<file path="src/rtl/sync_fifo_flags.sv">
// Single-clock FIFO with occupancy count, threshold flags, sticky errors
// and selectable registered or first-word-fall-through read data.
module sync_fifo_flags #(
    parameter int WIDTH     = 8,
    parameter int DEPTH     = 16,
    parameter int AF_THRESH = DEPTH - 2,
    parameter int AE_THRESH = 2,
    parameter bit FWFT      = 1'b0
) (
    input  logic                     clk,
    input  logic                     reset,
    input  logic [WIDTH-1:0]         data_in,
    input  logic                     w_en,
    input  logic                     r_en,
    input  logic                     clr_err,
    output logic [WIDTH-1:0]         data_out,
    output logic                     full,
    output logic                     empty,
    output logic                     almost_full,
    output logic                     almost_empty,
    output logic [$clog2(DEPTH):0]   count,
    output logic                     overflow,
    output logic                     underflow
);

    localparam int AW = $clog2(DEPTH);
    localparam int CW = AW + 1;

    logic [WIDTH-1:0] mem [DEPTH];
    logic [AW-1:0]    wr_ptr;
    logic [AW-1:0]    rd_ptr;
    logic [CW-1:0]    count_nxt;
    logic             rd_acc;
    logic             wr_acc;

    assign full         = (count == CW'(DEPTH));
    assign empty        = (count == '0);
    assign almost_full  = (count >= CW'(AF_THRESH));
    assign almost_empty = (count <= CW'(AE_THRESH));

    // A write at full only lands when a pop frees the slot on the same edge.
    assign rd_acc = r_en && !empty;
    assign wr_acc = w_en && (!full || rd_acc);

    always_ff @(posedge clk) begin
        if (wr_acc) begin
            mem[wr_ptr] <= data_in;
        end
    end

    always_ff @(posedge clk or negedge reset) begin
        if (!reset) begin
            wr_ptr <= '0;
            rd_ptr <= '0;
        end else begin
            if (wr_acc) begin
                wr_ptr <= wr_ptr + AW'(1);
            end
            if (rd_acc) begin
                rd_ptr <= rd_ptr + AW'(1);
            end
        end
    end

    always_comb begin
        count_nxt = count;
        unique case ({wr_acc, rd_acc})
            2'b10:   count_nxt = count + CW'(1);
            2'b01:   count_nxt = count - CW'(1);
            default: count_nxt = count;
        endcase
    end

    always_ff @(posedge clk or negedge reset) begin
        if (!reset) begin
            count <= '0;
        end else begin
            count <= count_nxt;
        end
    end

    // A fresh error on the clearing edge keeps its flag set.
    always_ff @(posedge clk or negedge reset) begin
        if (!reset) begin
            overflow  <= 1'b0;
            underflow <= 1'b0;
        end else begin
            overflow  <= (overflow && !clr_err) || (w_en && !wr_acc);
            underflow <= (underflow && !clr_err) || (r_en && !rd_acc);
        end
    end

    if (FWFT) begin : g_fwft
        assign data_out = empty ? '0 : mem[rd_ptr];
    end else begin : g_std
        logic [WIDTH-1:0] rd_q;

        always_ff @(posedge clk or negedge reset) begin
            if (!reset) begin
                rd_q <= '0;
            end else if (rd_acc) begin
                rd_q <= mem[rd_ptr];
            end
        end

        assign data_out = rd_q;
    end

endmodule

</file>
<file path="config.mk">
export PLATFORM = ihp-sg13g2
export DESIGN_NAME = sync_fifo_flags
export DESIGN_NICKNAME = d
export VERILOG_FILES = /design/src/rtl/sync_fifo_flags.sv
export SDC_FILE = /design/constraint.sdc
export NUM_CORES = 1
export LEC_CHECK = 0
export ABC_AREA = 1
export BUFFER_PORTS_ARGS = -buffer_cell sg13g2_buf_2
export CAP_MARGIN = 20
export CORE_ASPECT_RATIO = 0.75
export CORE_MARGIN = 22
export CORE_UTILIZATION = 40
export DETAILED_ROUTE_END_ITERATION = 12
export REMOVE_ABC_BUFFERS = 1
export SLEW_MARGIN = 20
export SYNTH_ARGS = -nofsm -noshare
export SYNTH_HDL_FRONTEND = slang
export SYNTH_SLANG_ARGS = --single-unit
</file>
<file path="constraint.sdc">
create_clock -name clk -period 1.2 [get_ports clk]
set_input_delay 0.06 -clock clk [delete_from_list [all_inputs] [get_ports clk]]
set_output_delay 0.06 -clock clk [all_outputs]
set_load 0.01 [all_outputs]
</file>
==> results of run 1 <==
-- worst paths after layout --
path / from / end / slack [ps] / depth (start not counted)
max: count[2] / mem[1][3] / 20 / 10
max in group asynchronous: reset / rd_ptr[0] / 620 / 3
min in group asynchronous: reset / underflow / 290 / 2
min reg2reg: mem[4][6] / mem[4][6] / 280 / 2
max reg2reg: count[2] / mem[1][3] / 20 / 10
min: data_in[5] / mem[1][5] / 30 / 3
-- sequential cells by signal, indices dropped and copies added, names as in the netlist --
name	count
overflow	1
rd_ptr	4
data_out	8
wr_ptr	4
mem	128
underflow	1
count	5
-- cells in the final DEF, fill, tap and decap left out, types with 2 or more instances in the layout --
cell type / synthesis / layout
nor2_1: 15 / 14
nand2_2: 17 / 26
nor2b_2: 2 / 3
dfrbpq_2: 0 / 6
dfrbpq_1: 151 / 145
nand3_1: 70 / 70
buf_4: 15 / 20
nor2_2: 3 / 4
dlygate4sd3_1: 0 / 8
buf_1: 27 / 74
inv_2: 0 / 3
inv_4: 2 / 2
buf_16: 0 / 18
a22oi_1: 2 / 2
tiehi: 1 / 128
inv_1: 38 / 44
buf_8: 2 / 61
nand2_1: 188 / 179
buf_2: 3 / 52
xnor2_1: 8 / 8
nor3_2: 4 / 5
o21ai_1: 143 / 143
nand2b_1: 48 / 48
a21oi_1: 48 / 48
and2_1: 7 / 7
-- critical path, cell delays in order (launching register included) --
cell,delay (ps)
dfrbpq_2,190
nor2_2,40
nand3_1,60
nor2b_2,40
nor2b_2,80
inv_4,60
nor3_2,110
buf_2,130
nand2_2,110
buf_8,120
o21ai_1,90
-- metal layers --
metal	wire length [µm]	global-route usage
Metal5	0	0
Metal3	13400	0.132
Metal4	719	0
Metal2	13600	0.160
-- metrics by stage --
step           hold slack, ps  utilization
2_1_floorplan             157            -
3_5_place_dp              276        0.459
6_report                 34.6        0.535
3_3_place_gp              257        0.459
4_1_cts                  24.2        0.514
5_1_grt                  35.2        0.535
-- final cells by class --
| type | instances | area, µm² |
|---|---|---|
| clock buffers | 49 | 1500 |
| clock inverters | 9 | 49.0 |
| fillers | 1804 | 15000 |
| inverters | 40 | 234 |
| multi-input cells | 561 | 4900 |
| flip-flops and latches | 151 | 7410 |
| tie cells | 128 | 929 |
| repair buffers | 185 | 2200 |
-- what timing repair did --
item | CTS | global route
gates resized for setup | 7 | 81
setup endpoints to repair | 15 | 136
hold endpoints to repair | 13 | 0
pin swaps | 4 | 17
setup buffers | 2 | 27
hold buffers | 9 | 0
gates cloned | 0 | 0
-- where the power goes --
| group | switching [W] | total (W) | internal (W) |
|---|---|---|---|
| clock | 0.00177 | 0.00575 | 0.00397 |
| combinational | 0.00332 | 0.00597 | 0.00265 |
| sequential | 0.000848 | 0.0108 | 0.0100 |
-- logic make-up (layout without fill, tap and decap cells) --
group / Yosys count / in the layout / synth area share
AOI/OAI and AO/OA: 193 / 193 / 0.135
and+or+nand+nor: 359 / 359 / 0.229
xor gates and xnor gates: 9 / 9 / 0.0101
other: 1 / 128 / 0.000559
buffers and inverters: 87 / 283 / 0.0552
DFF: 151 / 151 / 0.570
==> impl_metrics.json, run 1 <==
{
  "critPathLaunchType": "flip-flop",
  "max-vdd-ir-drop_uv": 27200,
  "layout.nets": 1129,
  "dieArea_mm2": 0.0504,
  "grt-ovfl-total": 0,
  "syn-instance-count": 800,
  "status": "finished with violations",
  "antenna_left": 0,
  "avgSynthCellArea_um2": 16.2,
  "post_dp_cell_area_mm2": 0.0148,
  "syn_area_mm2": 0.0130,
  "cp_data_arrival_time_ps": 1400,
  "numPortBuffers": 31,
  "tns_ps": 0,
  "ys_types": 26,
  "cap_viol_max_count": 0,
  "synthTopCellsByCount": "nand2_1, dfrbpq_1, o21ai_1, nand3_1",
  "crit_path_end_kind": "flip-flop",
  "hold_viol_final": 0,
  "critical_path.max_fanout": 8,
  "track_usage": 0.0726,
  "synthFlopType": "dfrbpq_1",
  "die-width_um": 252,
  "relSlewSlack": 0.884,
  "cts_sinks": 151,
  "yosys-top-cells-area": "dfrbpq_1, nand2_1, o21ai_1, nand3_1, a21oi_1",
  "syn_to_final_growth_pct": 32.7,
  "finalPower_w": 0.0226,
  "p_leak_nw": 1050,
  "cts_buffers": 49,
  "core-area_mm2": 0.0322,
  "fp.dieH_um": 200,
  "setup_slack_ps": 24.4,
  "synth_area_leader_cell": "dfrbpq_1",
  "initialDrtViolationCount": 311,
  "initial_core_util": 0.403,
  "pre_cts_ws_ps": -38.5,
  "fanout_violations": 1,
  "powerDensity_mw_per_mm2": 1310,
  "layout_min_cycle_time_ps": 1180,
  "place.gp.congestion": 0.461,
  "grt_max_degree": 17,
  "slew_violations": 0,
  "dpl.hpwl_mm": 20.3,
  "seq_area_frac_synth": 0.570,
  "nWellTaps": 0,
  "synth_seq_cells": 151,
  "wl_mm": 27.7,
  "viasPerCell": 5.50,
  "grt_pass1_wl_mm": 41.5,
  "fmax_ghz": 0.851,
  "io_pins": 32,
  "clockBufferDepth": 3,
  "fin_crit_sh": 0.980,
  "root_buffer": "buf_8",
  "fin_cells": 1123,
  "required_ps": 1430,
  "grt_antenna_before_repair": 0,
  "synth_top_area_share": 0.570,
  "h-tree-depth": 5,
  "critical_path_class": "reg2reg",
  "clk_latency_ps": 370,
  "drc": 0,
  "cts_tree": "built",
  "finalInstanceArea_mm2": 0.0172,
  "first_global_vias": 6258,
  "violations": "max-fanout violations",
  "setup_violations": 0,
  "num_vias": 6174,
  "clock_skew_ps": 8.60,
  "drt_pass1_iterations": 4,
  "worst_hold_path_type": "in2reg",
  "synth_most_common_cell": "nand2_1",
  "drive_above_1_share": 0.178,
  "dpl.cell_count": 1027,
  "yosys_warnings": 1,
  "cts.reportedPaths.clkPinSlew_ps": 30,
  "rsz0062_at_grt": "yes",
  "diodes": 0,
  "post_drt_wl_per_cell_um": 24.6,
  "worst_slew_pin_slew_ps": 291,
  "row_count": 41
}
No activity file was read; power rests on OpenSTA's default activity.
==> inputs of run 2 (changes only) <==
ABC_CLOCK_PERIOD_IN_PS = 1200   (was not set)
CELL_PAD_IN_SITES_DETAIL_PLACEMENT = 1   (was not set)
CELL_PAD_IN_SITES_GLOBAL_PLACEMENT = 1   (was not set)
PLACE_DENSITY_LB_ADDON = 0.1   (was not set)
==> impl_metrics.json, run 2 (synthesized netlist as in run 1, its figures left out) <==
{
  "status": "finished with violations",
  "violations": "max-fanout violations, negative setup slack",
  "required_ps": 1430,
  "die-width_um": 252,
  "wl_mm": 31.1,
  "layout_common_cells": "dfrbpq_1, o21ai_1, nand2_1",
  "critPathLaunchType": "flip-flop",
  "cap_viol_max_count": 0,
  "root_buffer": "buf_8",
  "use_metal2": 0.205,
  "fin_cells": 1115,
  "top_usage_layer": "Metal2",
  "finalPower_w": 0.0233,
  "critical_path_class": "reg2reg",
  "clk_latency_ps": 370,
  "p_sw_w": 0.00630,
  "grt-ovfl-total": 0,
  "powerDensity_mw_per_mm2": 1320,
  "fp.dieH_um": 200,
  "setup_violations": 102,
  "pwr-share-comb": 0.283,
  "nWellTaps": 0,
  "cts_tree": "built",
  "top_register": "mem",
  "p_sw_frac": 0.271,
  "dieArea_mm2": 0.0504,
  "cp_cell_sequence": "nor2_2 > nand3_1 > nor2b_2 > nor2b_2 > inv_4 > buf_1 > nor3_2 > buf_8 > nand2_2 > buf_8 > o21ai_1",
  "grt_pass1_wl_mm": 47.4,
  "slew_violations": 0,
  "initial_core_util": 0.403,
  "worst_hold_path_type": "in2reg",
  "drt_pass1_iterations": 4,
  "critPathSlowestCell": "dfrbpq_2",
  "fin_crit_sh": 1.06,
  "row_count": 41,
  "largest_reg_flops": 128,
  "cts_buffers": 49,
  "critical_path.max_fanout": 8,
  "post_drt_wl_per_cell_um": 27.9,
  "viasPerCell": 5.61,
  "pwr-share-clk": 0.246,
  "relSlewSlack": 0.881,
  "pre_cts_ws_ps": -35.3,
  "first_global_vias": 6817,
  "slowest_delay_ps": 200,
  "h-tree-depth": 5,
  "rr_worst_depth": 11,
  "fmax_ghz": 0.783,
  "grt_max_degree": 17,
  "num_vias": 6259,
  "crit_path_end_kind": "flip-flop",
  "p_leak_nw": 934,
  "fanout_violations": 1,
  "hold_viol_final": 0,
  "tns_ps": -3470,
  "pwr-share-seq": 0.471,
  "io_pins": 32,
  "dpl.cell_count": 1026,
  "worst_slew_pin_slew_ps": 298,
  "syn_to_final_growth_pct": 35.5,
  "clockBufferDepth": 3,
  "initialDrtViolationCount": 231,
  "cp_data_arrival_time_ps": 1510,
  "track_usage": 0.0822,
  "use_metal3": 0.131,
  "layout_min_cycle_time_ps": 1280,
  "worstHoldPathCells": 3,
  "final_common_cell": "dfrbpq_1",
  "grt_antenna_before_repair": 0,
  "drc": 0,
  "cp.depth": 11,
  "antenna_left": 0,
  "grt_use_metal4": 0,
  "numPortBuffers": 31,
  "cts.reportedPaths.clkPinSlew_ps": 30,
  "cts_sinks": 151,
  "p_int_w": 0.0170,
  "clock_skew_ps": 6.31,
  "diodes": 0,
  "dpl.hpwl_mm": 23.1,
  "place.gp.congestion": 0.467,
  "drive_above_1_share": 0.222,
  "critPathTopFamily": "simple AND/OR/NAND/NOR gates",
  "rsz0062_at_grt": "yes",
  "critPathBufInv": 4,
  "layout.nets": 1121,
  "core-area_mm2": 0.0322,
  "max-vdd-ir-drop_uv": 27500,
  "setup_slack_ps": -77.7
}
-- run 2: cell count changes in the layout (fill, tap and decap cells not counted), moves of 2 or more --
cell     change
a21oi_1      -8
a21oi_2      +8
buf_1        -9
buf_2        -6
buf_4       -14
buf_8       +21
nand2_1     -37
nand2_2     +37
nor2_1       -2
nor2_2       +2
-- run 2: through the flow --
| step | hold slack [ps] | utilization | instance area, µm² |
|---|---|---|---|
| 4_1_cts | 15.9 | 0.520 | 16700 |
| 3_3_place_gp | 257 | 0.462 | 14900 |
| 3_5_place_dp | 266 | 0.462 | 14900 |
| 6_report | 29.8 | 0.546 | 17600 |
| 5_1_grt | 24.5 | 0.546 | 17600 |
| 2_1_floorplan | 157 | - | 13400 |
-- run 2: worst paths after layout --
path                            start     endpoint  slack [ps]
max in group asynchronous       reset  data_out[0]         580
min in group asynchronous       reset     count[1]         300
min                        data_in[7]    mem[5][7]          30
max                          count[2]   mem[12][6]         -80
max reg2reg                  count[2]   mem[12][6]         -80
min reg2reg                 mem[5][3]    mem[5][3]         290
-- run 2: worst min-delay path: cells and delay by family --
kind	cells	cell delay (ps)
buffers and inverters	2	210
AO/OA/AOI/OAI	1	100
-- run 2: what timing repair did --
| item | 4_1_cts | 5_1_grt |
|---|---|---|
| endpoints found under the setup margin | 26 | 145 |
| hold endpoints to repair | 13 | 1 |
| cloned | 0 | 0 |
| gates resized for setup | 21 | 135 |
| hold buffers | 9 | 1 |
| pin swaps | 3 | 25 |
| setup buffers | 10 | 19 |
-- run 2: area by class of cell --
| type | instances | area (µm²) |
|---|---|---|
| Clock buffer | 49 | 1500 |
| Clock inverter | 9 | 49.0 |
| Fill cell | 2140 | 14600 |
| Inverter | 40 | 240 |
| Multi-Input combinational cell | 561 | 5070 |
| Sequential cell | 151 | 7410 |
| Tie cell | 128 | 929 |
| Timing Repair Buffer | 177 | 2370 |
-- run 2: metal layers --
metal	up-vias	routed length, µm
Metal1	3262	-
Metal2	2924	17400
Metal3	73	13300
Metal4	0	431
Metal5	-	0
-- run 2: power groups by stage --
stage | Sequential (W) | Combinational, W | Clock [W]
detailed placement | 0.0109 | 0.00575 | 0
finish | 0.0110 | 0.00657 | 0.00573
global placement | 0.0108 | 0.00551 | 0
global route | 0.0111 | 0.00732 | 0.00602
floorplan | 0.0108 | 0.00307 | 0
CTS | 0.0109 | 0.00589 | 0.00578
==> inputs of run 3 (changes only) <==
ABC_AREA = not set   (was 1)
==> impl_metrics.json, run 3 <==
{
  "initial_core_util": 0.412,
  "post_drt_wl_per_cell_um": 33.2,
  "synth_area_leader_cell": "dfrbpq_1",
  "slew_violations": 0,
  "initialDrtViolationCount": 130,
  "num_vias": 4299,
  "rsz0062_at_grt": "yes",
  "seq_area_frac_synth": 0.574,
  "yosys_warnings": 1,
  "final_common_cell": "dfrbpq_1",
  "row_count": 40,
  "layout_min_cycle_time_ps": 1210,
  "die-width_um": 251,
  "layout.nets": 756,
  "syn-instance-count": 476,
  "wl_mm": 24.9,
  "fin_crit_sh": 1.01,
  "p_sw_frac": 0.213,
  "grt-ovfl-total": 0,
  "diodes": 0,
  "critical_path_class": "reg2reg",
  "drc": 0,
  "dpl.cell_count": 669,
  "synth_top_area_share": 0.574,
  "layout_common_cells": "dfrbpq_1, mux2_1, tiehi",
  "cap_viol_max_count": 0,
  "drt_pass1_iterations": 4,
  "pwr-share-seq": 0.479,
  "antenna_left": 0,
  "dpl.hpwl_mm": 18.1,
  "track_usage": 0.0683,
  "tns_ps": -18.8,
  "critical_path.max_fanout": 7,
  "syn_to_final_growth_pct": 29.6,
  "cts_buffers": 49,
  "p_int_w": 0.0181,
  "avgSynthCellArea_um2": 27.1,
  "relSlewSlack": 0.831,
  "post_dp_cell_area_mm2": 0.0146,
  "nWellTaps": 0,
  "powerDensity_mw_per_mm2": 1380,
  "root_buffer": "buf_8",
  "worst_hold_path_type": "in2reg",
  "synthFlopType": "dfrbpq_1",
  "grt_antenna_before_repair": 0,
  "viasPerCell": 5.73,
  "pwr-share-comb": 0.272,
  "place.gp.congestion": 0.464,
  "dieArea_mm2": 0.0501,
  "cts.reportedPaths.clkPinSlew_ps": 30,
  "setup_violations": 4,
  "worst_slew_pin_slew_ps": 424,
  "p_leak_nw": 993,
  "crit_path_end_kind": "flip-flop",
  "synth_most_common_cell": "dfrbpq_1",
  "seqCellArea_mm2": 0.00740,
  "ys_types": 30,
  "grt_pass1_wl_mm": 37.6,
  "top_register": "mem",
  "cts_sinks": 151,
  "p_sw_w": 0.00490,
  "clk_latency_ps": 370,
  "yosys-top-cells-area": "dfrbpq_1, mux2_1, mux4_1, buf_8, buf_1",
  "synthTopCellsByCount": "dfrbpq_1, mux2_1, mux4_1, buf_1, nor2_1",
  "violations": "max-fanout violations, negative setup slack",
  "clock_skew_ps": 4.50,
  "cp_data_arrival_time_ps": 1470,
  "hold_viol_final": 0,
  "fin_cells": 750,
  "required_ps": 1450,
  "drive_above_1_share": 0.219,
  "fmax_ghz": 0.826,
  "first_global_vias": 4967,
  "critPathLaunchType": "flip-flop",
  "setup_slack_ps": -10.4,
  "synth_seq_cells": 151,
  "cts_tree": "built",
  "core-area_mm2": 0.0313,
  "io_pins": 32,
  "finalPower_w": 0.0230,
  "numPortBuffers": 31,
  "fill_cells": 1817,
  "pwr-share-clk": 0.249,
  "max-vdd-ir-drop_uv": 14700,
  "h-tree-depth": 5,
  "clockBufferDepth": 3,
  "grt_max_degree": 17,
  "final_core_util": 0.534,
  "fanout_violations": 1,
  "largest_reg_flops": 128,
  "status": "finished with violations",
  "syn_area_mm2": 0.0129,
  "multi_input_area_mm2": 0.00493,
  "fp.dieH_um": 199,
  "finalInstanceArea_mm2": 0.0167
}
[run 3: worst max-delay path: stages, from the launching register on]
cell,delay [ps]
dfrbpq_2,200
buf_8,80
or4_1,220
o21ai_1,170
buf_4,190
buf_8,90
mux2_1,150
[run 3: what timing repair did]
action | 4_1_cts | 5_1_grt
hold buffers | 8 | 1
endpoints found under the hold margin | 26 | 4
setup endpoints to repair | 88 | 135
gates resized for setup | 23 | 33
pin swaps | 5 | 11
cloned | 0 | 0
setup buffers | 9 | 5
[run 3: logic make-up (layout without fill, tap and decap cells)]
kind of cell | Yosys count | count (layout) | share of synthesized area
AND/OR/NAND/NOR | 65 | 65 | 0.0462
multiplexers | 178 | 178 | 0.306
XOR/XNOR | 11 | 11 | 0.0124
flip-flops | 151 | 151 | 0.574
buffers and inverters | 57 | 204 | 0.0512
AO/OA/AOI/OAI | 13 | 13 | 0.00957
other | 1 | 128 | 0.000563
[run 3: area by class of cell]
| class | instances | share of cell area |
|---|---|---|
| Timing Repair Buffer | 140 | 0.111 |
| Sequential cell | 151 | 0.443 |
| Tie cell | 128 | 0.0556 |
| Inverter | 6 | 0.00206 |
| Clock buffer | 49 | 0.0900 |
| Multi-Input combinational cell | 267 | 0.295 |
| Clock inverter | 9 | 0.00293 |
[run 3: worst paths after layout]
path,cells after the start,endpoint,slack [ps],startpoint
worst max-delay path,6,data_out[0],-10,count[3]
worst min-delay path,4,underflow,30,r_en
worst max register to register,6,data_out[0],-10,count[3]
worst min register to register,2,overflow,310,overflow
max in group asynchronous,3,data_out[3],560,reset
min in group asynchronous,2,wr_ptr[2],300,reset
[run 3: layer usage]
metal   up-vias  GRT usage  wire, µm
Metal1     2289          -         -
Metal2     2000      0.167     13700
Metal3       10      0.112     11100
Metal4        0          0        14
Metal5        -          0         0
[run 3: power by group through the flow]
stage	logic [W]	clock network, W	registers [W]
after floorplan	0.00386	0	0.0111
after global placement	0.00585	0	0.0110
after detailed placement	0.00594	0	0.0111
after CTS	0.00616	0.00580	0.0110
after global routing	0.00672	0.00604	0.0112
final	0.00626	0.00573	0.0110
[run 3: through the flow]
| stage | hold slack (ps) | worst slack, ps |
|---|---|---|
| floorplan | 157 | -606 |
| global placement | 270 | -49.4 |
| detailed placement | 280 | -91.3 |
| CTS | -77.1 | -27.7 |
| global route | 48.6 | -103 |
| finish | 27.6 | -10.4 |
